[src/rtl/vga_timing_pkg.sv]
// Timing constants, counter/coordinate widths and colour field positions
// shared by the VGA scan driver and its alignment pipeline.
package vga_timing_pkg;

  // Default 640x480@60 Hz timing (pixels / lines)
  localparam int H_ACTIVE_DEF = 640;
  localparam int H_FP_DEF     = 16;
  localparam int H_SYNC_DEF   = 96;
  localparam int H_BP_DEF     = 48;
  localparam int V_ACTIVE_DEF = 480;
  localparam int V_FP_DEF     = 10;
  localparam int V_SYNC_DEF   = 2;
  localparam int V_BP_DEF     = 33;

  // Derived totals and sync windows for the default timing
  localparam int H_TOTAL      = H_ACTIVE_DEF + H_FP_DEF + H_SYNC_DEF + H_BP_DEF;  // 800
  localparam int V_TOTAL      = V_ACTIVE_DEF + V_FP_DEF + V_SYNC_DEF + V_BP_DEF;  // 525
  localparam int H_SYNC_START = H_ACTIVE_DEF + H_FP_DEF;                          // 656
  localparam int H_SYNC_END   = H_SYNC_START + H_SYNC_DEF - 1;                    // 751
  localparam int V_SYNC_START = V_ACTIVE_DEF + V_FP_DEF;                          // 490
  localparam int V_SYNC_END   = V_SYNC_START + V_SYNC_DEF - 1;                    // 491

  // Widths
  localparam int CNT_W = 10;
  localparam int POS_W = 11;
  localparam int RGB_W = 12;

  // Colour word field positions: [11:8]=R, [7:4]=G, [3:0]=B
  localparam int R_HI = 11;
  localparam int R_LO = 8;
  localparam int G_HI = 7;
  localparam int G_LO = 4;
  localparam int B_HI = 3;
  localparam int B_LO = 0;

  // Per-cycle raster attributes carried down the alignment pipeline.
  // hs/vs are 1 when the sync window is asserted, so an all-zero tag
  // means "blank, sync inactive" and is the natural cleared value.
  typedef struct packed {
    logic active;
    logic hs;
    logic vs;
  } scan_tag_t;

  // Inclusive window test on a counter value
  function automatic logic in_window(input logic [CNT_W-1:0] cnt,
                                     input logic [CNT_W-1:0] lo,
                                     input logic [CNT_W-1:0] hi);
    return (cnt >= lo) && (cnt <= hi);
  endfunction

endpackage

[src/rtl/vga_delay_line.sv]
// Fixed-depth register shift line with asynchronous active-low clear.
// dout is din delayed by exactly DEPTH clock edges.
module vga_delay_line #(
  parameter int WIDTH = 3,
  parameter int DEPTH = 3
) (
  input  logic             clk,
  input  logic             rst_n,
  input  logic [WIDTH-1:0] din,
  output logic [WIDTH-1:0] dout
);

  logic [WIDTH-1:0] stage_r [DEPTH];

  // Shift din through DEPTH stages; clear every stage on reset
  always_ff @(posedge clk or negedge rst_n) begin
    if (!rst_n) begin
      for (int i = 0; i < DEPTH; i++) begin
        stage_r[i] <= {WIDTH{1'b0}};
      end
    end else begin
      stage_r[0] <= din;
      for (int i = 1; i < DEPTH; i++) begin
        stage_r[i] <= stage_r[i-1];
      end
    end
  end

  assign dout = stage_r[DEPTH-1];

endmodule

[src/rtl/vga_scan_driver.sv]
// VGA raster generator: h/v counters, coordinate publish to the renderers,
// and a latency-aligned registered output stage for sync and RGB pins.
module vga_scan_driver
  import vga_timing_pkg::*;
#(
  parameter int DATA_LAT = 3,
  parameter int H_ACTIVE = H_ACTIVE_DEF,
  parameter int H_FP     = H_FP_DEF,
  parameter int H_SYNC   = H_SYNC_DEF,
  parameter int H_BP     = H_BP_DEF,
  parameter int V_ACTIVE = V_ACTIVE_DEF,
  parameter int V_FP     = V_FP_DEF,
  parameter int V_SYNC   = V_SYNC_DEF,
  parameter int V_BP     = V_BP_DEF
) (
  input  logic             clk,
  input  logic             rst_n,
  input  logic [RGB_W-1:0] VGA_data,
  output logic [POS_W-1:0] VGA_xpos,
  output logic [POS_W-1:0] VGA_ypos,
  output logic             VGA_hs,
  output logic             VGA_vs,
  output logic [3:0]       VGA_r,
  output logic [3:0]       VGA_g,
  output logic [3:0]       VGA_b,
  output logic             frame_start
);

  // Counter limits and window bounds for the chosen timing
  localparam logic [CNT_W-1:0] H_ACT_END = CNT_W'(H_ACTIVE);
  localparam logic [CNT_W-1:0] V_ACT_END = CNT_W'(V_ACTIVE);
  localparam logic [CNT_W-1:0] H_LAST    = CNT_W'(H_ACTIVE + H_FP + H_SYNC + H_BP - 1);
  localparam logic [CNT_W-1:0] V_LAST    = CNT_W'(V_ACTIVE + V_FP + V_SYNC + V_BP - 1);
  localparam logic [CNT_W-1:0] HS_LO     = CNT_W'(H_ACTIVE + H_FP);
  localparam logic [CNT_W-1:0] HS_HI     = CNT_W'(H_ACTIVE + H_FP + H_SYNC - 1);
  localparam logic [CNT_W-1:0] VS_LO     = CNT_W'(V_ACTIVE + V_FP);
  localparam logic [CNT_W-1:0] VS_HI     = CNT_W'(V_ACTIVE + V_FP + V_SYNC - 1);

  logic [CNT_W-1:0] h_cnt_r;
  logic [CNT_W-1:0] v_cnt_r;
  logic             h_act_s;
  logic             v_act_s;
  scan_tag_t        tag_in_s;
  scan_tag_t        tag_out_s;

  // Raster counters: h wraps every line, v advances on the last pixel of a line
  always_ff @(posedge clk or negedge rst_n) begin
    if (!rst_n) begin
      h_cnt_r <= {CNT_W{1'b0}};
      v_cnt_r <= {CNT_W{1'b0}};
    end else if (h_cnt_r == H_LAST) begin
      h_cnt_r <= {CNT_W{1'b0}};
      if (v_cnt_r == V_LAST) begin
        v_cnt_r <= {CNT_W{1'b0}};
      end else begin
        v_cnt_r <= v_cnt_r + 10'd1;
      end
    end else begin
      h_cnt_r <= h_cnt_r + 10'd1;
    end
  end

  // Decode active/sync from the counter registers and publish coordinates;
  // gating by rst_n keeps coordinates and frame_start at 0 during reset
  always_comb begin
    h_act_s     = (h_cnt_r < H_ACT_END);
    v_act_s     = (v_cnt_r < V_ACT_END);
    tag_in_s.active = h_act_s && v_act_s;
    tag_in_s.hs     = in_window(h_cnt_r, HS_LO, HS_HI);
    tag_in_s.vs     = in_window(v_cnt_r, VS_LO, VS_HI);
    VGA_xpos    = {POS_W{1'b0}};
    VGA_ypos    = {POS_W{1'b0}};
    frame_start = 1'b0;
    if (rst_n && h_act_s && v_act_s) begin
      VGA_xpos = {1'b0, h_cnt_r} + 11'd1;
      VGA_ypos = {1'b0, v_cnt_r} + 11'd1;
    end else begin
      VGA_xpos = {POS_W{1'b0}};
      VGA_ypos = {POS_W{1'b0}};
    end
    if (rst_n && (h_cnt_r == 10'd0) && (v_cnt_r == 10'd0)) begin
      frame_start = 1'b1;
    end else begin
      frame_start = 1'b0;
    end
  end

  // Delay the raster attributes so they meet the renderer's colour word
  vga_delay_line #(
    .WIDTH ($bits(scan_tag_t)),
    .DEPTH (DATA_LAT)
  ) u_align (
    .clk   (clk),
    .rst_n (rst_n),
    .din   (tag_in_s),
    .dout  (tag_out_s)
  );

  // Output pins: sync and colour leave on the same edge, colour blanked
  // whenever the aligned pixel is outside the active region
  always_ff @(posedge clk or negedge rst_n) begin
    if (!rst_n) begin
      VGA_hs <= 1'b1;
      VGA_vs <= 1'b1;
      VGA_r  <= 4'h0;
      VGA_g  <= 4'h0;
      VGA_b  <= 4'h0;
    end else begin
      VGA_hs <= ~tag_out_s.hs;
      VGA_vs <= ~tag_out_s.vs;
      if (tag_out_s.active) begin
        VGA_r <= VGA_data[R_HI:R_LO];
        VGA_g <= VGA_data[G_HI:G_LO];
        VGA_b <= VGA_data[B_HI:B_LO];
      end else begin
        VGA_r <= 4'h0;
        VGA_g <= 4'h0;
        VGA_b <= 4'h0;
      end
    end
  end

endmodule

[config.mk]
export PLATFORM = asap7
export DESIGN_NAME = vga_scan_driver
export DESIGN_NICKNAME = d
export VERILOG_FILES = /design/src/rtl/vga_timing_pkg.sv /design/src/rtl/vga_delay_line.sv /design/src/rtl/vga_scan_driver.sv
export SDC_FILE = /design/constraint.sdc
export NUM_CORES = 1
export LEC_CHECK = 0
export ABC_AREA = 1
export BUFFER_PORTS_ARGS = -buffer_cell BUFx4_ASAP7_75t_R
export CAP_MARGIN = 0
export CORE_UTILIZATION = 31
export CORNER = WC
export DETAILED_ROUTE_END_ITERATION = 8
export PLACE_DENSITY = 0.51
export SYNTH_ARGS = -nofsm -noshare
export SYNTH_HDL_FRONTEND = slang
export SYNTH_SLANG_ARGS = --single-unit
[constraint.sdc]
# times in ps, capacitances in fF
create_clock -name clk -period 670 [get_ports clk]
set_clock_uncertainty 10 [all_clocks]
set_input_delay 33.5 -clock clk [delete_from_list [all_inputs] [get_ports clk]]
set_output_delay 33.5 -clock clk [all_outputs]
set_load 2 [all_outputs]
[asap7_excerpts/config.mk]
# From asap7/config.mk (excerpt)
# The design's config.mk overrides what is set with ?=.
export DONT_USE_CELLS          = *x1p*_ASAP7* *xp*_ASAP7*
export DONT_USE_CELLS          += SDF* ICG*
export IO_PLACER_H             ?= M4
export IO_PLACER_V             ?= M5
export MIN_ROUTING_LAYER       ?= M2
export MIN_CLK_ROUTING_LAYER   ?= M4
export MAX_ROUTING_LAYER       ?= M7
[asap7_excerpts/tech.lef]
# From asap7/lef/asap7_tech_1x_201209.lef (excerpt)
LAYER M2
  TYPE ROUTING ;
  DIRECTION HORIZONTAL ;
  WIDTH 0.018 ;
  PITCH 0.045 0.036 ;
END M2
LAYER M3
  TYPE ROUTING ;
  DIRECTION VERTICAL ;
  PITCH 0.036 ;
  WIDTH 0.018 ;
END M3
LAYER M4
  TYPE ROUTING ;
  DIRECTION HORIZONTAL ;
  PITCH 0.048 ;
  WIDTH 0.024 ;
END M4
LAYER M5
  TYPE ROUTING ;
  DIRECTION VERTICAL ;
  PITCH 0.048 ;
  WIDTH 0.024 ;
END M5
LAYER M6
  TYPE ROUTING ;
  DIRECTION HORIZONTAL ;
  PITCH 0.064 ;
  WIDTH 0.032 ;
END M6
LAYER M7
  TYPE ROUTING ;
  DIRECTION VERTICAL ;
  PITCH 0.064 ;
  WIDTH 0.032 ;
  TYPE ROUTING ;
  DIRECTION VERTICAL ;
END M7
# From asap7/lef/asap7sc7p5t_28_R_1x_220121a.lef (excerpt)
SITE asap7sc7p5t
  CLASS CORE ;
  SIZE 0.054 BY 0.270 ;
END asap7sc7p5t
[asap7_excerpts/setRC.tcl]
# From asap7/setRC.tcl (excerpt)
# Resistance in kohm and capacitance in fF, per um of wire. Final timing uses extracted values instead.
set_layer_rc -layer M2 -resistance 4.62311E-02 -capacitance 1.84542E-01
set_layer_rc -layer M3 -resistance 3.63251E-02 -capacitance 1.53955E-01
set_layer_rc -layer M4 -resistance 2.03083E-02 -capacitance 1.89434E-01
set_layer_rc -layer M5 -resistance 1.93005E-02 -capacitance 1.71593E-01
set_layer_rc -layer M6 -resistance 1.18619E-02 -capacitance 1.76146E-01
set_layer_rc -layer M7 -resistance 1.25311E-02 -capacitance 1.47030E-01
set_wire_rc -signal -resistance 3.23151E-02 -capacitance 1.73323E-01
set_wire_rc -clock -resistance 5.13971E-02 -capacitance 1.44549E-01
[asap7_excerpts/cells.lib]
/* Parts of the Liberty data used for synthesis and timing (excerpt, values as in the source). It
   holds, for a selection of cell families, the type with the most total area after synthesis of the
   first run. It also covers part of the worst setup path after synthesis of the first run. Delay
   tables are given for some arcs of that path. Units and nominal conditions, the same in each file,
   are given once. Other cells, attributes and tables are omitted. */
/* asap7/lib/NLDM/asap7sc7p5t_INVBUF_RVT_SS_nldm_220122.lib.gz */
library (asap7sc7p5t_INVBUF_RVT_SS_nldm_211120) {
  delay_model : table_lookup;
  capacitive_load_unit (1,ff);
  leakage_power_unit : "1pW";
  time_unit : "1ps";
  voltage_unit : "1V";
  input_threshold_pct_fall : 50;
  input_threshold_pct_rise : 50;
  nom_temperature : 100;
  nom_voltage : 0.63;
  output_threshold_pct_fall : 50;
  output_threshold_pct_rise : 50;
  slew_lower_threshold_pct_fall : 10;
  slew_lower_threshold_pct_rise : 10;
  slew_upper_threshold_pct_fall : 90;
  slew_upper_threshold_pct_rise : 90;
  operating_conditions (PVT_0P63V_100C) {
    process : 1;
    temperature : 100;
    voltage : 0.63;
  }
  cell (INVx1_ASAP7_75t_R) {
    area : 0.04374;
    leakage_power () {
      value : 707.158;
    }
    pin (Y) {
      direction : output;
      function : "!A";
    }
    pin (A) {
      direction : input;
      capacitance : 0.578766;
    }
  }
}
/* asap7/lib/NLDM/asap7sc7p5t_SEQ_RVT_SS_nldm_220123.lib */
library (asap7sc7p5t_SEQ_RVT_SS_nldm_220123) {
  lu_table_template (delay_template_7x7) {
    variable_1 : input_net_transition;
    variable_2 : total_output_net_capacitance;
  }
  cell (DFFASRHQNx1_ASAP7_75t_R) {
    area : 0.37908;
    leakage_power () {
      value : 4004.39;
    }
    pin (QN) {
      direction : output;
      function : "IQN";
      timing () {
        related_pin : "CLK";
        timing_sense : non_unate;
        timing_type : rising_edge;
        cell_rise (delay_template_7x7) {
          index_1 ("5, 10, 20, 40, 80, 160, 320");
          index_2 ("0.72, 1.44, 2.88, 5.76, 11.52, 23.04, 46.08");
          values ( \
            "75.4111, 83.5419, 97.0244, 119.339, 158.132, 232.379, 380.235", \
            "77.2531, 85.3986, 98.8772, 121.191, 159.987, 234.236, 382.081", \
            "80.9714, 89.1247, 102.605, 124.919, 163.711, 237.961, 385.814", \
            "87.9139, 96.0466, 109.524, 131.846, 170.7, 245.036, 392.446", \
            "98.813, 106.946, 120.426, 142.748, 181.592, 255.913, 403.476", \
            "114.235, 122.371, 135.837, 158.144, 196.988, 271.286, 418.959", \
            "135.732, 143.872, 157.338, 179.663, 218.5, 292.651, 440.443" \
          );
        }
      }
    }
    pin (CLK) {
      direction : input;
      capacitance : 0.433982;
    }
    pin (D) {
      direction : input;
      capacitance : 0.527811;
    }
    pin (RESETN) {
      direction : input;
      capacitance : 0.704025;
    }
    pin (SETN) {
      direction : input;
      capacitance : 1.02641;
    }
    ff (IQN,IQNN) {
      clear : "!SETN";
      clocked_on : "CLK";
      next_state : "!D";
      preset : "!RESETN";
    }
  }
}
/* asap7/lib/NLDM/asap7sc7p5t_SIMPLE_RVT_SS_nldm_211120.lib.gz */
library (asap7sc7p5t_SIMPLE_RVT_SS_nldm_211120) {
  lu_table_template (delay_template_7x7_x1) {
    variable_1 : input_net_transition;
    variable_2 : total_output_net_capacitance;
  }
  cell (NAND2x1_ASAP7_75t_R) {
    area : 0.08748;
    leakage_power () {
      value : 1019.9;
    }
    pin (Y) {
      direction : output;
      function : "(!A) + (!B)";
      timing () {
        related_pin : "B";
        timing_sense : negative_unate;
        timing_type : combinational;
        cell_rise (delay_template_7x7_x1) {
          index_1 ("5, 10, 20, 40, 80, 160, 320");
          index_2 ("0.72, 1.44, 2.88, 5.76, 11.52, 23.04, 46.08");
          values ( \
            "12.3744, 17.2705, 26.6898, 45.2205, 82.0822, 155.694, 302.851", \
            "13.9611, 18.9133, 28.3629, 46.9443, 83.8282, 157.491, 304.64", \
            "17.548, 22.3197, 31.8669, 50.5575, 87.4359, 161.049, 308.168", \
            "23.1055, 29.3877, 39.2225, 57.8283, 94.6082, 168.332, 315.63", \
            "30.7731, 39.3122, 52.6255, 72.7843, 109.539, 182.741, 330.503", \
            "41.2719, 53.0757, 71.5333, 99.1841, 140.36, 213.306, 360.3", \
            "56.4957, 71.9807, 96.7436, 134.789, 192.036, 275.345, 422.132" \
          );
        }
      }
    }
    pin (A) {
      direction : input;
      capacitance : 0.924899;
    }
    pin (B) {
      direction : input;
      capacitance : 0.924444;
    }
  }
  cell (NOR2x1_ASAP7_75t_R) {
    area : 0.08748;
    leakage_power () {
      value : 1352.53;
    }
    pin (Y) {
      direction : output;
      function : "(!A * !B)";
      timing () {
        related_pin : "B";
        timing_sense : negative_unate;
        timing_type : combinational;
        cell_fall (delay_template_7x7_x1) {
          index_1 ("5, 10, 20, 40, 80, 160, 320");
          index_2 ("0.72, 1.44, 2.88, 5.76, 11.52, 23.04, 46.08");
          values ( \
            "10.1934, 13.9223, 20.9734, 34.9962, 62.8774, 118.555, 229.875", \
            "11.8605, 15.5936, 22.746, 36.7519, 64.6009, 120.45, 231.687", \
            "15.4593, 19.281, 26.4083, 40.5106, 68.3756, 124.102, 235.211", \
            "20.5977, 25.8017, 33.9297, 48.0459, 75.9674, 131.651, 242.712", \
            "27.8939, 35.2207, 46.3748, 63.4005, 91.3216, 146.939, 257.706", \
            "38.4387, 48.4326, 64.1508, 87.6635, 122.453, 178.686, 287.481", \
            "53.7454, 67.3051, 89.0294, 120.683, 169.392, 239.551, 352.34" \
          );
        }
      }
    }
    pin (A) {
      direction : input;
      capacitance : 0.940205;
    }
    pin (B) {
      direction : input;
      capacitance : 0.955654;
    }
  }
  cell (XOR2x2_ASAP7_75t_R) {
    area : 0.16038;
    leakage_power () {
      value : 3291.53;
    }
    pin (Y) {
      direction : output;
      function : "(A * !B) + (!A * B)";
    }
    pin (A) {
      direction : input;
      capacitance : 0.847255;
    }
    pin (B) {
      direction : input;
      capacitance : 0.901156;
    }
  }
}
# ---- Yosys cells after proc, flatten, opt, wreduce, memory -nomap -nowiden
# Index checks and enable logic that the tools add are counted.
# Widths: inputs -> output; s select.
dict set report word_totals {
  register_bits 43
  latch_bits 0
  ramBits 0
  mem_bits_ro 0
  inputBits 14
  out_inout_bits 37
  n_memories 0
}
dict set report op_classes {
  n_addsub 4
  mul 0
  div_mod_pow 0
  n_lt_le_gt_ge 6
  n_eq_ne 2
  shifts 0
  mux 8
  bitwise_logic 2
  n_reduce_logical 9
}
# operator n
set ops {}
lappend ops {{$add 10x1->11 const B} 2}
lappend ops {{$mux 11} 2}
lappend ops {{$add 10x1->10 const B} 2}
lappend ops {{$eq 10x10->1 const B} 2}
lappend ops {{$logic_not 10->1} 2}
lappend ops {{$mux 10} 2}
lappend ops {{$mux 4} 3}
lappend ops {{$ge 10x10->1 const B} 1}
lappend ops {{$ge 10x9->1 const B} 1}
lappend ops {{$le 10x10->1 const B} 1}
lappend ops {{$le 10x9->1 const B} 1}
lappend ops {{$lt 10x10->1 const B} 1}
lappend ops {{$lt 10x9->1 const B} 1}
lappend ops {{$logic_and 1x1->1} 7}
lappend ops {{$not 1->1} 2}
lappend ops {{$mux 1} 1}

# ---- Longest topological paths before layout
# Gate-level depths: netlist of the first run.
dict set report depth {
  depth_word 4
  depth_mapped 8
  ltp_nobuf 7
}

# ---- Hierarchy
# Synthesis of the first run repeated with hierarchy kept, for this count alone.
dict set report unflattened {
  hier_cells 240
  hier_area_um2 34.044
}
# module n_inst cells_per_inst area_per_inst_um2 seq_area_each_um2
set modules_own_cells {}
lappend modules_own_cells {vga_scan_driver 1 218 29.714 12.889}
lappend modules_own_cells {vga_delay_line 1 22 4.330 3.412}

# ---- Worst setup path after synthesis of the first run
# No wires, ideal clock.
dict set report synth_path {
  path_type {register to output}
  startpoint {register h_cnt_r[0]}
  endpoint {output VGA_xpos[9]}
  t_arrival_ps 332.2
  required_ps 626.5
  slack_ps 294.3
  path_stages_with_launch 7
  cell_sequence {DFFASRHQNx1 NOR2x2 NAND2x2 NOR2x1 NAND2x1 AND2x2 NOR3x1}
}
dict set report synth_between {
  elab_chain_cells 4
  elab_cells_between_ends 5
}
# item line
set synth_rtl {}
lappend synth_rtl {{start: declaration} vga_scan_driver.sv:39} ;# logic [CNT_W-1:0] h_cnt_r;
lappend synth_rtl {{start signal: assignment} vga_scan_driver.sv:49} ;# h_cnt_r <= {CNT_W{1'b0}};
lappend synth_rtl {{start signal: assignment} vga_scan_driver.sv:52} ;# h_cnt_r <= {CNT_W{1'b0}};
lappend synth_rtl {{start signal: assignment} vga_scan_driver.sv:59} ;# h_cnt_r <= h_cnt_r + 10'd1;
lappend synth_rtl {{$lt 10x10->1} vga_scan_driver.sv:66} ;# h_act_s = (h_cnt_r < H_ACT_END);
lappend synth_rtl {{$logic_and 1x1->1 (2 in series)} vga_scan_driver.sv:74} ;# if (rst_n && h_act_s && v_act_s) begin
lappend synth_rtl {{$mux 11 *} vga_scan_driver.sv:74}
lappend synth_rtl {{end: declaration} vga_scan_driver.sv:19} ;# output logic [POS_W-1:0] VGA_xpos,
# Every way passes the cells marked *; elsewhere a longest branch is shown, timed or not.

# ---- Worst setup path after layout of the first run
dict set report layout_path {
  startpoint {register v_cnt_r[9]}
  endpoint {output VGA_xpos[9]}
}
dict set report layout_between {
  elab_chain_cells 3
}
# item line
set layout_rtl {}
lappend layout_rtl {{start: declaration} vga_scan_driver.sv:40} ;# logic [CNT_W-1:0] v_cnt_r;
lappend layout_rtl {{start signal: assignment} vga_scan_driver.sv:50} ;# v_cnt_r <= {CNT_W{1'b0}};
lappend layout_rtl {{start signal: assignment} vga_scan_driver.sv:54} ;# v_cnt_r <= {CNT_W{1'b0}};
lappend layout_rtl {{start signal: assignment} vga_scan_driver.sv:56} ;# v_cnt_r <= v_cnt_r + 10'd1;
lappend layout_rtl {{$lt 10x9->1} vga_scan_driver.sv:67} ;# v_act_s = (v_cnt_r < V_ACT_END);
lappend layout_rtl {{$logic_and 1x1->1} vga_scan_driver.sv:74}
lappend layout_rtl {{$mux 11} vga_scan_driver.sv:74}
# Every way passes these cells.

# ---- Use of the excerpt's cells after synthesis of the first run
# lib_cell n total_area_um2
set synth_cells_by_type {}
lappend synth_cells_by_type {DFFASRHQNx1 43 16.300}
lappend synth_cells_by_type {NOR2x1 40 3.499}
lappend synth_cells_by_type {INVx1 51 2.231}
lappend synth_cells_by_type {XOR2x2 9 1.443}
lappend synth_cells_by_type {NAND2x1 15 1.312}
lappend synth_cells_by_type {{types not in the excerpt (24)} 81 8.792}
lappend synth_cells_by_type {{all cells} 239 33.578}

# ---- Worst setup path after synthesis of the first run, arc by arc
# No wires, ideal clock.
dict set report synth_launch {
  path_type {register to output}
  launch_clock_arrival_ps 0.0
}
# lib_cell pins edge_in_out in_slew_ps load_cap_fF arc_delay_ps t_out_ps
set synth_arcs {}
lappend synth_arcs {DFFASRHQNx1 {CLK -> QN} {rise -> rise} 0.0 3.24 98.0 98.0}
lappend synth_arcs {NOR2x2 {A -> Y} {rise -> fall} 67.1 4.02 39.1 137.1}
lappend synth_arcs {NAND2x2 {A -> Y} {fall -> rise} 39.9 4.11 36.5 173.6}
lappend synth_arcs {NOR2x1 {B -> Y} {rise -> fall} 44.2 5.02 46.0 219.6}
lappend synth_arcs {NAND2x1 {B -> Y} {fall -> rise} 57.7 2.37 41.1 260.7}
lappend synth_arcs {AND2x2 {B -> Y} {rise -> rise} 49.4 2.47 45.4 306.1}
lappend synth_arcs {NOR3x1 {A -> Y} {rise -> fall} 26.6 2.00 26.1 332.2}
dict set report synth_path_end {
  t_arrival_ps 332.2
  required_ps 626.5
  slack_ps 294.3
}

==> tab_implementation.tex, run 1 <==
\begin{tabular}{lr}
\hline
Metric & Value \\
\hline
\multicolumn{2}{l}{\textbf{Setup path}} \\
Critical path data required time & 627 ps \\
CP max-delay cell & DFFASRHQNx1\_ASAP7\_75t\_R \\
Launching element type of the critical path & flop \\
Start-to-end type of the worst setup path & reg2out \\
Worst reg2reg path endpoint & h\_cnt\_r[9] \\
Worst R2R Start & h\_cnt\_r[6] \\
Number of buffers and inverters on the critical path & 2 \\
Biggest cell delay along the critical path & roughly 130 ps \\
Kind of capture point of the worst setup path & output port \\
Arrival @ worst endpoint & 551 ps \\
Maximum fanout count along the critical path & 12 \\
Cell depth of the worst flop-to-flop path & 5 \\
Top cell family by delay on the critical path & simple AND/OR/NAND/NOR gates \\
Critical-path cell list & INVx1, AO21x1, NOR2x1, NAND3x1, NOR3x1, BUFx4 \\
Reg2Reg Setup Slack & 241 ps \\
\multicolumn{2}{l}{\textbf{Clock network}} \\
Postcts setup bufs & 0 \\
Clock latency reported for the late side of the worst-skew pair & 82 ps \\
CTS tree & built \\
Maximum buffer depth of the clock tree & 2 \\
Clock root buffer & BUFx2\_ASAP7\_75t\_R \\
Post-CTS resize count & 0 \\
Clock transition at path regs & 63 ps \\
H-tree depth & 2 \\
Total CTS buffers & 5 \\
Count of clock tree sinks & 43 \\
\multicolumn{2}{l}{\textbf{Logic synthesis}} \\
Post-synthesis area per instance & 0.1405 um2 \\
Count of warnings emitted by yosys & 1 \\
FF+latch count, synth & 43 \\
Main combinational cell family by area after synthesis & simple AND/OR/NAND/NOR gates \\
Synthesized netlist cell count & 239 \\
Sequential area share after synthesis & 0.4855 \\
Area fraction in compound gates after synthesis & 0.06730 \\
Adder and majority gate portion of the synthesized area & 0 \\
XOR/XNOR share of the synthesized area & 0.04299 \\
Netlist cell types & 29 \\
Area of the mapped netlist & approximately 34 um2 \\
Post-synthesis share of cell area spent on and, or, nand and nor gates & 0.3083 \\
\multicolumn{2}{l}{\textbf{Status}} \\
Status & finished, final reports clean \\
\multicolumn{2}{l}{\textbf{Job}} \\
Max-cap violations & 0 \\
\multicolumn{2}{l}{\textbf{Timing}} \\
Setup TNS & 0 ps \\
Final setup fails & 0 \\
Max Fclk & 1681 MHz \\
Number of pins exceeding their max-slew limit in the final report & 0 \\
Transition time of the tightest slew-check pin & 232.4 ps \\
Unrepaired setup endpoints after global routing & false \\
Count of endpoints failing hold in the final timing report & 0 \\
Post-route worst hold slack & 16.90 ps \\
Max-slew headroom & 0.2736 \\
Clock period minus worst slack & between 500 and 600 ps \\
Minimum setup slack in the final design & 75.16 ps \\
Final period util & 0.8878 \\
\multicolumn{2}{l}{\textbf{Route}} \\
Vias/cell & 4.977 \\
Detailed-routing iteration count for the pre-antenna-repair pass & 3 \\
DRC violation total after the first TritonRoute iteration & 18 \\
Wire per inst & 1.413 um \\
Final routed wirelength across all metal layers & between 600 and 700 um \\
Post-route antenna net violation count & 0 \\
Total DRC errors in the routed layout & 0 \\
Total number of vias & 2155 \\
\multicolumn{2}{l}{\textbf{Die}} \\
Die outline height & between 10 and 15 um \\
I/O pin total & 51 \\
Std cell rows & 38 \\
Total Die Area & approximately 150 um2 \\
Die width & 12.41 um \\
Placeable core region & 106.4 um2 \\
Initial cell density of the core & 0.3157 \\
\multicolumn{2}{l}{\textbf{Global route}} \\
Vias in the first global route & 2046 \\
Pin count of the biggest net entering global routing & 27 \\
GR Util All Layers & 0.05011 \\
Gr ovfl total & 0 \\
Global-route wire length before repair & just under 1000 um \\
\multicolumn{2}{l}{\textbf{Pwr}} \\
Total Power Consumption & 0.08456 mW \\
Static leakage & 497.9 nW \\
Peak supply drop & 0.6987 mV \\
Power density cells & 1906 mW/mm2 \\
\multicolumn{2}{l}{\textbf{Place}} \\
Count of port buffers added during placement & 47 \\
Post-place setup slack & 173.6 ps \\
HPWL reported at the end of detailed placement & 444.5 um \\
Last weighted congestion value of the routability-driven placer & 0.5120 \\
\multicolumn{2}{l}{\textbf{Worst hold path}} \\
Hold path startpoint & VGA\_data[6] \\
WHS Path Cells & 5 \\
Hold Path Sink & VGA\_g[2] \\
Worst min-delay path category & in2reg \\
\multicolumn{2}{l}{\textbf{Finish}} \\
Core utilization of the finished layout & 0.4171 \\
Share of layout cells above drive strength 1 & 0.3389 \\
Number of nets in the finished design & 370 \\
Area overhead of the layout relative to synthesis & 32.13\% \\
Number of antenna cells inserted & 0 \\
\hline
\end{tabular}
==> where the power goes <==
group / internal [mW] / leakage [nW] / switching [mW] / total [mW]
combinational: 0.00537 / 390 / 0.00601 / 0.0118
clock: 0.0127 / 11.3 / 0.0194 / 0.0321
sequential: 0.0404 / 96.2 / 0.000224 / 0.0407
total: 0.0584 / 498 / 0.0256 / 0.0846
==> worst register-to-register path, stage by stage, from the launching register on <==
cell,delay [ps]
DFFASRHQNx1_ASAP7_75t_R,133
NAND2x1_ASAP7_75t_R,61
NOR2x1_ASAP7_75t_R,45
NAND2x2_ASAP7_75t_R,67
INVx2_ASAP7_75t_R,55
NOR3x1_ASAP7_75t_R,30
==> Yosys cell counts <==
cell type                instances  share of area
INVx1_ASAP7_75t_R               51          0.066
DFFASRHQNx1_ASAP7_75t_R         43           0.49
NOR2x1_ASAP7_75t_R              40           0.10
NAND2x1_ASAP7_75t_R             15          0.039
AND2x2_ASAP7_75t_R              14          0.036
AND3x1_ASAP7_75t_R              10          0.026
XOR2x2_ASAP7_75t_R               9          0.043
AO21x1_ASAP7_75t_R               7          0.018
BUFx2_ASAP7_75t_R                6          0.013
AOI21x1_ASAP7_75t_R              5          0.017
NAND3x1_ASAP7_75t_R              5          0.024
NOR3x1_ASAP7_75t_R               5          0.024
NOR2x2_ASAP7_75t_R               4          0.017
OAI21x1_ASAP7_75t_R              4          0.014
AO21x2_ASAP7_75t_R               3         0.0091
NAND2x2_ASAP7_75t_R              3          0.013
OR2x2_ASAP7_75t_R                3         0.0078
AND2x4_ASAP7_75t_R               1         0.0043
AND4x1_ASAP7_75t_R               1         0.0030
AOI211x1_ASAP7_75t_R             1         0.0052
BUFx12f_ASAP7_75t_R              1         0.0078
BUFx6f_ASAP7_75t_R               1         0.0043
INVx2_ASAP7_75t_R                1         0.0017
OA211x2_ASAP7_75t_R              1         0.0035
OR3x1_ASAP7_75t_R                1         0.0026
OR4x1_ASAP7_75t_R                1         0.0030
OR5x1_ASAP7_75t_R                1         0.0035
TIEHIx1_ASAP7_75t_R              1         0.0013
TIELOx1_ASAP7_75t_R              1         0.0013
==> how the worst max path moves through the flow <==
stage	from	end	slack (ps)	cells past startpoint
3_3_place_gp	v_cnt_r[9]	VGA_xpos[9]	181	6
3_5_place_dp	v_cnt_r[9]	VGA_xpos[9]	174	6
6_report	v_cnt_r[9]	VGA_xpos[9]	75	6
2_1_floorplan	h_cnt_r[0]	VGA_xpos[9]	294	6
5_1_grt	v_cnt_r[9]	VGA_xpos[9]	41	6
4_1_cts	v_cnt_r[9]	VGA_xpos[9]	68	6
==> state kept, by name (all words and copies together) (netlist names) <==
signal	cells
u_align.stage_r	6
v_cnt_r	10
VGA_hs	1
VGA_r	4
VGA_vs	1
h_cnt_r	10
VGA_b	4
VGA_g	4
u_align.dout	3
==> cell usage in the layout (no fill, tap or decap), drive strengths merged <==
cell,n
TIEHI,43
AND3,10
OR4,1
NOR3,5
DFFASRHQN,43
AOI21,5
TIELO,3
OA211,1
OAI21,4
XOR2,9
AO21,10
BUF,81
NAND3,5
INV,53
OR2,3
AND2,15
OR3,1
AND4,1
NOR2,44
AOI211,1
NAND2,18
OR5,1
==> repair_timing <==
item / 4_1_cts / 5_1_grt
endpoints found under the hold margin: 36 / 0
hold buffers: 26 / 0
endpoints found under the setup margin: 0 / 0
==> stage by stage <==
| step | std cells | area [um2] |
|---|---|---|
| floorplan | 283 | 35.50 |
| global placement | 399 | 41.74 |
| detailed placement | 399 | 41.74 |
| CTS | 433 | 44.37 |
| global route | 433 | 44.37 |
| finish | 433 | 44.37 |
==> metal layers <==
layer  wire, um  GRT usage  up-vias
M5           11    0.01089        0
M6            0          0        0
M2          256     0.1146     1164
M4           52    0.01921       19
M3          292     0.1005       79
M1            -          -      893
M7            0          0        -
==> layout make-up <==
type / instances / area (um2)
Fill cell: 572 / 62.01
Sequential cell: 43 / 16.30
Multi-Input combinational cell: 134 / 14.06
Timing Repair Buffer: 74 / 6.765
Inverter: 52 / 2.289
Tap cell: 76 / 2.216
Tie cell: 46 / 2.012
Clock buffer: 7 / 0.6415
Clock inverter: 1 / 0.08748
==> cell families after synthesis <==
kind of cell	after synthesis
other	2
DFF	43
and+or+nand+nor	104
buffers and inverters	60
xor gates and xnor gates	9
AOI/OAI and AO/OA	21
(Power assumes the default switching activity.)
==> run 2, diff against run 1 <==
Settings changed: CTS_BUF_LIST from default to BUFx8_ASAP7_75t_R.
==> run 2 against run 1 <==
  * Count of clock-buffer cells in the layout fell by 2
  * Core utilization fell by 0.37 points
  * Flip-flop and latch count did not move
  * Clock power increased by 29%
  * Non-clock buffer count is 10 lower
  * Register-to-register slack improved by 11 ps
  * First-iteration DRC count down 11%
  * Via count down 0.46%
  * Design area decreased by 0.89%
  * Critical path type unchanged
  * Critical endpoint unchanged
  * Highest routed layer unchanged
==> tab_implementation.tex, run 2 (synthesis gave the netlist of run 1 again) <==
\begin{tabular}{lr}
\hline
Metric & Value \\
\hline
\multicolumn{2}{l}{\textbf{Status}} \\
Status & finished, final reports clean \\
\multicolumn{2}{l}{\textbf{Pwr}} \\
Peak supply drop & 0.9705 mV (+39\%) \\
Total Power Consumption & 0.09341 mW (+10\%) \\
Power density cells & 2124 mW/mm2 (+11\%) \\
Static leakage & 496.2 nW (-0.36\%) \\
\multicolumn{2}{l}{\textbf{Setup path}} \\
Kind of capture point of the worst setup path & output port \\
Critical-path cell list & INVx1, AO21x1, NOR2x1, NAND3x1, NOR3x1, BUFx4 \\
Critical path data required time & 627 ps (about the same) \\
Start-to-end type of the worst setup path & reg2out \\
CP max-delay cell & DFFASRHQNx1\_ASAP7\_75t\_R \\
Launching element type of the critical path & flop \\
Biggest cell delay along the critical path & 115 ps (-12 ps) \\
Arrival @ worst endpoint & 526 ps (-26 ps) \\
Maximum fanout count along the critical path & 12 (unchanged) \\
\multicolumn{2}{l}{\textbf{Clock network}} \\
CTS tree & built \\
Postcts setup bufs & 0 (unchanged) \\
H-tree depth & 2 (unchanged) \\
Maximum buffer depth of the clock tree & 2 (unchanged) \\
Count of clock tree sinks & 43 (unchanged) \\
Total CTS buffers & 5 (unchanged) \\
Clock transition at path regs & 25 ps (-38 ps) \\
Clock latency reported for the late side of the worst-skew pair & 68 ps (-14 ps) \\
Clock root buffer & BUFx8\_ASAP7\_75t\_R \\
\multicolumn{2}{l}{\textbf{Timing}} \\
Final period util & 0.8497 (-0.03808) \\
Setup TNS & 0 ps (unchanged) \\
Transition time of the tightest slew-check pin & 232.2 ps (-0.2282 ps) \\
Clock period minus worst slack & 569.3 ps (-25.51 ps) \\
Final setup fails & 0 (unchanged) \\
Number of pins exceeding their max-slew limit in the final report & 0 (unchanged) \\
Count of endpoints failing hold in the final timing report & 0 (unchanged) \\
Max-slew headroom & 0.2744 (+0.0007130) \\
Max Fclk & 1756 MHz (+4.5\%) \\
Post-route worst hold slack & 15.04 ps (-1.864 ps) \\
Unrepaired setup endpoints after global routing & false \\
\multicolumn{2}{l}{\textbf{Finish}} \\
Share of layout cells above drive strength 1 & 0.3170 (-0.02193) \\
Number of nets in the finished design & 360 (-2.7\%) \\
Commonest cells after routing, fill and taps aside & 52 x INVx1\_ASAP7\_75t\_R, 47 x BUFx4\_ASAP7\_75t\_R, 43 x DFFASRHQNx1\_ASAP7\_75t\_R, 43 x TIEHIx1\_ASAP7\_75t\_R, 40 x NOR2x1\_ASAP7\_75t\_R \\
Largest registers & h\_cnt\_r: 10 flops, v\_cnt\_r: 10 flops, u\_align.stage\_r: 6 flops \\
Core utilization of the finished layout & 0.4134 (-0.003701) \\
Leading cell type in the layout, fill and taps excluded & INVx1\_ASAP7\_75t\_R \\
Number of antenna cells inserted & 0 (unchanged) \\
Count of filler cells inserted in the layout & 561 (-1.9\%) \\
Register Area & 16.30 um2 (unchanged) \\
Final std cells w/o fill & 423 (-2.3\%) \\
Area overhead of the layout relative to synthesis & 30.96\% \\
Footprint of the multi-input gates & 14.06 um2 (unchanged) \\
\multicolumn{2}{l}{\textbf{Route}} \\
Vias/cell & 5.071 (+1.9\%) \\
Post-route antenna net violation count & 0 (unchanged) \\
Total number of vias & 2145 (-0.46\%) \\
Detailed-routing iteration count for the pre-antenna-repair pass & 3 (unchanged) \\
DRC violation total after the first TritonRoute iteration & 16 (-2) \\
Wire per inst & 1.423 um (+0.69\%) \\
Final routed wirelength across all metal layers & 602 um (-1.6\%) \\
Total DRC errors in the routed layout & 0 (unchanged) \\
\multicolumn{2}{l}{\textbf{Place}} \\
Last weighted congestion value of the routability-driven placer & 0.5120 (unchanged) \\
HPWL reported at the end of detailed placement & 444.5 um (unchanged) \\
Number of cells after detailed placement & 399 (unchanged) \\
Count of port buffers added during placement & 47 (unchanged) \\
\multicolumn{2}{l}{\textbf{Die}} \\
Std cell rows & 38 (unchanged) \\
Placeable core region & 106.4 um2 (unchanged) \\
Die outline height & 12.41 um (unchanged) \\
Initial cell density of the core & 0.3157 (unchanged) \\
I/O pin total & 51 (unchanged) \\
Total Die Area & 153.9 um2 (unchanged) \\
Die width & 12.41 um (unchanged) \\
\multicolumn{2}{l}{\textbf{Global route}} \\
Gr ovfl total & 0 (unchanged) \\
GR Util All Layers & 0.04937 (-0.0007403) \\
Vias in the first global route & 1996 (-2.4\%) \\
Global-route wire length before repair & 966 um (-1.7\%) \\
Pin count of the biggest net entering global routing & 27 (unchanged) \\
\multicolumn{2}{l}{\textbf{Worst hold path}} \\
Worst min-delay path category & in2reg \\
\multicolumn{2}{l}{\textbf{Job}} \\
Max-cap violations & 0 (unchanged) \\
\hline
\end{tabular}
## run 2: cell types whose count changed in the layout (fill, tap and decap cells not counted)
| cell | change |
|---|---|
| BUFx10_ASAP7_75t_R | -1 |
| BUFx8_ASAP7_75t_R | +5 |
| INVx2_ASAP7_75t_R | +1 |
| INVx1_ASAP7_75t_R | +1 |
| BUFx2_ASAP7_75t_R | -16 |
## run 2: through the flow
step / instance area [um2] / setup WS, ps
after floorplan: 35.50 / 294.3
after global placement: 41.74 / 180.9
after detailed placement: 41.74 / 173.6
after CTS: 43.97 / 95.29
after global routing: 43.97 / 71.99
final: 43.97 / 100.7
## run 2: path summary, 6_finish.rpt
kind                                 start     endpoint  slack [ps]  depth (start not counted)
max                             v_cnt_r[9]  VGA_xpos[9]         101                          6
min                            VGA_data[6]     VGA_g[2]          15                          4
max reg2reg                     h_cnt_r[6]   h_cnt_r[9]         251                          5
min reg2reg                u_align.dout[0]       VGA_vs          52                          0
max in group asynchronous            rst_n   v_cnt_r[3]         509                          5
min in group asynchronous            rst_n       VGA_vs          19                          4
## run 2: area by class of cell
cell class | count | share of cell area
clock buffer | 5 | 0.01989
tap | 76 | 0.05040
inverter | 52 | 0.05206
sequential | 43 | 0.3707
clock inverter | 3 | 0.004310
multi-input combinational | 134 | 0.3196
timing repair buffer | 64 | 0.1373
tie | 46 | 0.04576
## run 2: what timing repair did
item                      CTS  global route
hold buffers               16             0
gates resized for setup     0             0
hold endpoints to repair   36             0
## run 2: worst max-delay path: cells and delay by family (launching register included)
family                 cells  cell delay, ps
AOI/OAI and AO/OA          1              38
buffers and inverters      2             107
DFF                        1             115
and+or+nand+nor            3             196
## run 2: routing by layer
metal  up-vias  global-route usage  routed length, um
M1         873                   -                  -
M2        1164              0.1139                255
M3          87             0.09670                280
M4          21             0.01921                 53
M5           0             0.01252                 12
M6           0                   0                  0
M7           -                   0                  0
## run 2: power by group
part	internal [mW]	switching, mW	leakage, nW	total, mW
combinational	0.00480	0.00581	381	0.0110
sequential	0.0407	0.000223	96.2	0.0411
clock	0.0210	0.0203	19.0	0.0414
total	0.0666	0.0264	496	0.0934
==> run 3, diff against run 2 <==
Settings changed: ABC_AREA 1 to 0, PLACE_DENSITY 0.51 to 0.54.
Clock period 670 ps to 480 ps, I/O delays scaled along.
==> run 3 against run 2 <==
  * The run now ends with negative setup slack unresolved
  * Power rose by 42%
  * Register-to-register slack got worse by 230 ps
  * Flip-flop and latch count did not move
  * Core utilization rose by 3.3 points
  * Critical endpoint is now VGA_xpos[8]
==> tab_implementation.tex, run 3 <==
\begin{tabular}{lr}
\hline
Metric & Value \\
\hline
\multicolumn{2}{l}{\textbf{Place}} \\
Last weighted congestion value of the routability-driven placer & 0.5102 (-0.35\%) \\
Total placed instance area & 39.44 um2 (-5.5\%) \\
HPWL reported at the end of detailed placement & 444.2 um (about the same) \\
Count of port buffers added during placement & 47 (unchanged) \\
\multicolumn{2}{l}{\textbf{Worst hold path}} \\
Hold Path Sink & VGA\_b[2] \\
WHS Path Cells & 3 (-1) \\
Hold path startpoint & VGA\_data[2] \\
Worst min-delay path category & in2reg \\
\multicolumn{2}{l}{\textbf{Pwr}} \\
Total Power Consumption & 0.1326 mW (+42\%) \\
Static leakage & 539.6 nW (+8.8\%) \\
Peak supply drop & 1.043 mV (+7.5\%) \\
Power density cells & 3074 mW/mm2 (+45\%) \\
\multicolumn{2}{l}{\textbf{Setup path}} \\
Worst reg2reg path endpoint & v\_cnt\_r[1] \\
Cell depth of the worst flop-to-flop path & 6 (+1) \\
Top cell family by delay on the critical path & simple AND/OR/NAND/NOR gates \\
Biggest cell delay along the critical path & 96 ps (-19 ps) \\
Launching element type of the critical path & flop \\
Reg2Reg Setup Slack & 17 ps (-235 ps) \\
Kind of capture point of the worst setup path & output port \\
CP max-delay cell & DFFASRHQNx1\_ASAP7\_75t\_R \\
Critical-path cell list & BUFx3, OR4x2, OR3x1, XOR2x2, AND2x4, BUFx6f \\
Critical path data required time & 446 ps (-180 ps) \\
Maximum fanout count along the critical path & 3 (-9) \\
Arrival @ worst endpoint & 450 ps (-76 ps) \\
Number of buffers and inverters on the critical path & 2 (unchanged) \\
Start-to-end type of the worst setup path & reg2out \\
Worst R2R Start & h\_cnt\_r[0] \\
\multicolumn{2}{l}{\textbf{Die}} \\
Die width & 11.99 um (-3.3\%) \\
Std cell rows & 36 (-5.3\%) \\
Total Die Area & 143.9 um2 (-6.5\%) \\
Initial cell density of the core & 0.3207 (+0.004999) \\
Die outline height & 11.99 um (-3.3\%) \\
I/O pin total & 51 (unchanged) \\
Placeable core region & 96.58 um2 (-9.2\%) \\
\multicolumn{2}{l}{\textbf{Logic synthesis}} \\
Top cell type's share of synthesized area & 0.5264 (+0.04091) \\
Largest area contributor in the netlist & DFFASRHQNx1\_ASAP7\_75t\_R \\
Post-synth top cells & 43 x DFFASRHQNx1\_ASAP7\_75t\_R, 28 x INVx1\_ASAP7\_75t\_R, 22 x AND2x2\_ASAP7\_75t\_R \\
Predominant post-synthesis flop cell & DFFASRHQNx1\_ASAP7\_75t\_R \\
Synthesized netlist cell count & 205 (-14\%) \\
Ys async rst share & 1.000 (unchanged) \\
Netlist cell types & 30 (+3.4\%) \\
Area of the mapped netlist & 30.97 um2 (-7.8\%) \\
FF+latch count, synth & 43 (unchanged) \\
Count of warnings emitted by yosys & 1 (unchanged) \\
Synth top area cells & DFFASRHQNx1\_ASAP7\_75t\_R 53\%, AND2x2\_ASAP7\_75t\_R 6.2\%, AND3x1\_ASAP7\_75t\_R 4.2\%, INVx1\_ASAP7\_75t\_R 4.0\%, NOR2x1\_ASAP7\_75t\_R 3.7\% \\
Sequential area share after synthesis & 0.5264 (+0.04091) \\
Top-count cell post-synth & DFFASRHQNx1\_ASAP7\_75t\_R \\
Post-synthesis area per instance & 0.1511 um2 (+7.5\%) \\
\multicolumn{2}{l}{\textbf{Route}} \\
Post-route antenna net violation count & 0 (unchanged) \\
Wire per inst & 1.521 um (+6.9\%) \\
Total DRC errors in the routed layout & 0 (unchanged) \\
Final routed wirelength across all metal layers & 622 um (+3.3\%) \\
Vias/cell & 5.401 (+6.5\%) \\
Detailed-routing iteration count for the pre-antenna-repair pass & 3 (unchanged) \\
DRC violation total after the first TritonRoute iteration & 40 (+24) \\
Total number of vias & 2209 (+3.0\%) \\
\multicolumn{2}{l}{\textbf{Status}} \\
Violations in the final reports & negative setup slack \\
Status & finished, violations left \\
\multicolumn{2}{l}{\textbf{Finish}} \\
Largest registers & h\_cnt\_r: 10 flops, v\_cnt\_r: 10 flops, u\_align.stage\_r: 6 flops \\
Core utilization of the finished layout & 0.4467 (+0.03333) \\
Commonest cells after routing, fill and taps aside & 43 x DFFASRHQNx1\_ASAP7\_75t\_R, 43 x TIEHIx1\_ASAP7\_75t\_R, 42 x BUFx2\_ASAP7\_75t\_R, 42 x BUFx4\_ASAP7\_75t\_R, 28 x INVx1\_ASAP7\_75t\_R \\
Share of layout cells above drive strength 1 & 0.4510 (+0.1340) \\
Area overhead of the layout relative to synthesis & 39.31\% \\
Final design area excluding fillers & 43.14 um2 (-1.9\%) \\
Count of filler cells inserted in the layout & 512 (-8.7\%) \\
Number of nets in the finished design & 351 (-2.5\%) \\
Number of antenna cells inserted & 0 (unchanged) \\
\multicolumn{2}{l}{\textbf{Clock network}} \\
H-tree depth & 2 (unchanged) \\
Clock latency reported for the late side of the worst-skew pair & 70 ps (about the same) \\
Clock transition at path regs & 27 ps (+2 ps) \\
CTS tree & built \\
Count of clock tree sinks & 43 (unchanged) \\
Total CTS buffers & 5 (unchanged) \\
Clock root buffer & BUFx8\_ASAP7\_75t\_R \\
Maximum buffer depth of the clock tree & 2 (unchanged) \\
\multicolumn{2}{l}{\textbf{Global route}} \\
Pin count of the biggest net entering global routing & 28 (+3.7\%) \\
Global-route wire length before repair & 1037 um (+7.3\%) \\
Gr ovfl total & 0 (unchanged) \\
Vias in the first global route & 2141 (+7.3\%) \\
GR Util All Layers & 0.05408 (+0.004713) \\
\multicolumn{2}{l}{\textbf{Timing}} \\
Unrepaired setup endpoints after global routing & true \\
Max-slew headroom & 0.4369 (+0.1625) \\
Count of endpoints failing hold in the final timing report & 0 (unchanged) \\
Number of pins exceeding their max-slew limit in the final report & 0 (unchanged) \\
Minimum setup slack in the final design & -4.252 ps (-104.9 ps) \\
Final period util & 1.009 \\
Clock period minus worst slack & $\sim$480 ps \\
Transition time of the tightest slew-check pin & 180.2 ps (-52.01 ps) \\
Max Fclk & a little over 2000 MHz \\
Setup TNS & -4.252 ps (-4.252 ps) \\
Final setup fails & 1 (+1) \\
\multicolumn{2}{l}{\textbf{Job}} \\
Max-cap violations & 0 (unchanged) \\
\hline
\end{tabular}
-- run 3: area by class of cell --
cell class                 count  area [um2]  share of cell area
tie                           46       2.012             0.04664
timing repair buffer          97       8.719              0.2021
sequential                    43       16.30              0.3778
clock buffer                   6       1.050             0.02433
clock inverter                 1     0.05832            0.001352
tap                           72       2.100             0.04867
inverter                      28       1.225             0.02839
multi-input combinational    116       11.68              0.2707
-- run 3: cell families after synthesis --
logic type             after synthesis  synth area share
AND/OR/NAND/NOR                     86            0.2542
buffers and inverters               44           0.09557
flip-flops                          43            0.5264
AO/OA/AOI/OAI                       20           0.06921
XOR/XNOR                            10           0.05179
other                                2          0.002825
-- run 3: repair_timing --
action | in CTS | in global routing
endpoints found under the setup margin | 5 | 16
hold buffers | 14 | 0
setup buffers | 7 | 10
hold endpoints to repair | 30 | 0
resized for setup | 7 | 9
pin swaps | 5 | 7
-- run 3: worst max path at each step --
| stage | endpoint | cells past startpoint | slack [ps] | start |
|---|---|---|---|---|
| floorplan | v_cnt_r[9] | 6 | 33 | h_cnt_r[0] |
| global placement | v_cnt_r[7] | 5 | 46 | h_cnt_r[3] |
| detailed placement | v_cnt_r[5] | 5 | 42 | h_cnt_r[3] |
| CTS | VGA_xpos[8] | 6 | -6 | h_cnt_r[2] |
| global route | VGA_xpos[8] | 6 | -16 | h_cnt_r[3] |
| finish | VGA_xpos[8] | 6 | -4 | h_cnt_r[3] |
-- run 3: power by group --
part           internal (mW)  leakage, nW  switching (mW)
sequential            0.0569         96.2        0.000322
clock                 0.0336         20.5          0.0269
combinational        0.00705          423         0.00723
-- run 3: per-layer routing --
metal  part of all wire  up-vias  wire length [um]  global-route usage
M7                    0        -                 0                   0
M6                    0        0                 0                   0
M5                0.023        0                14             0.01431
M4                0.063       18                39             0.01683
M3                 0.48       96               296              0.1047
M2                 0.44     1226               271              0.1289
M1                    -      869                 -                   -
-- run 3: tightest hold or removal path, delay by kind of cell --
family                 cells  cell delay [ps]
buffers and inverters      2               59
and+or+nand+nor            1               30
-- run 3: stage by stage --
| step | instances | worst slack (ps) | hold slack [ps] |
|---|---|---|---|
| 3_3_place_gp | 371 | 45.96 | 37.37 |
| 4_1_cts | 399 | -6.269 | 11.31 |
| 5_1_grt | 409 | -15.62 | 10.85 |
| 2_1_floorplan | 249 | 33.02 | -28.84 |
| 3_5_place_dp | 371 | 42.28 | 37.83 |
| 6_report | 409 | -4.252 | 12.06 |
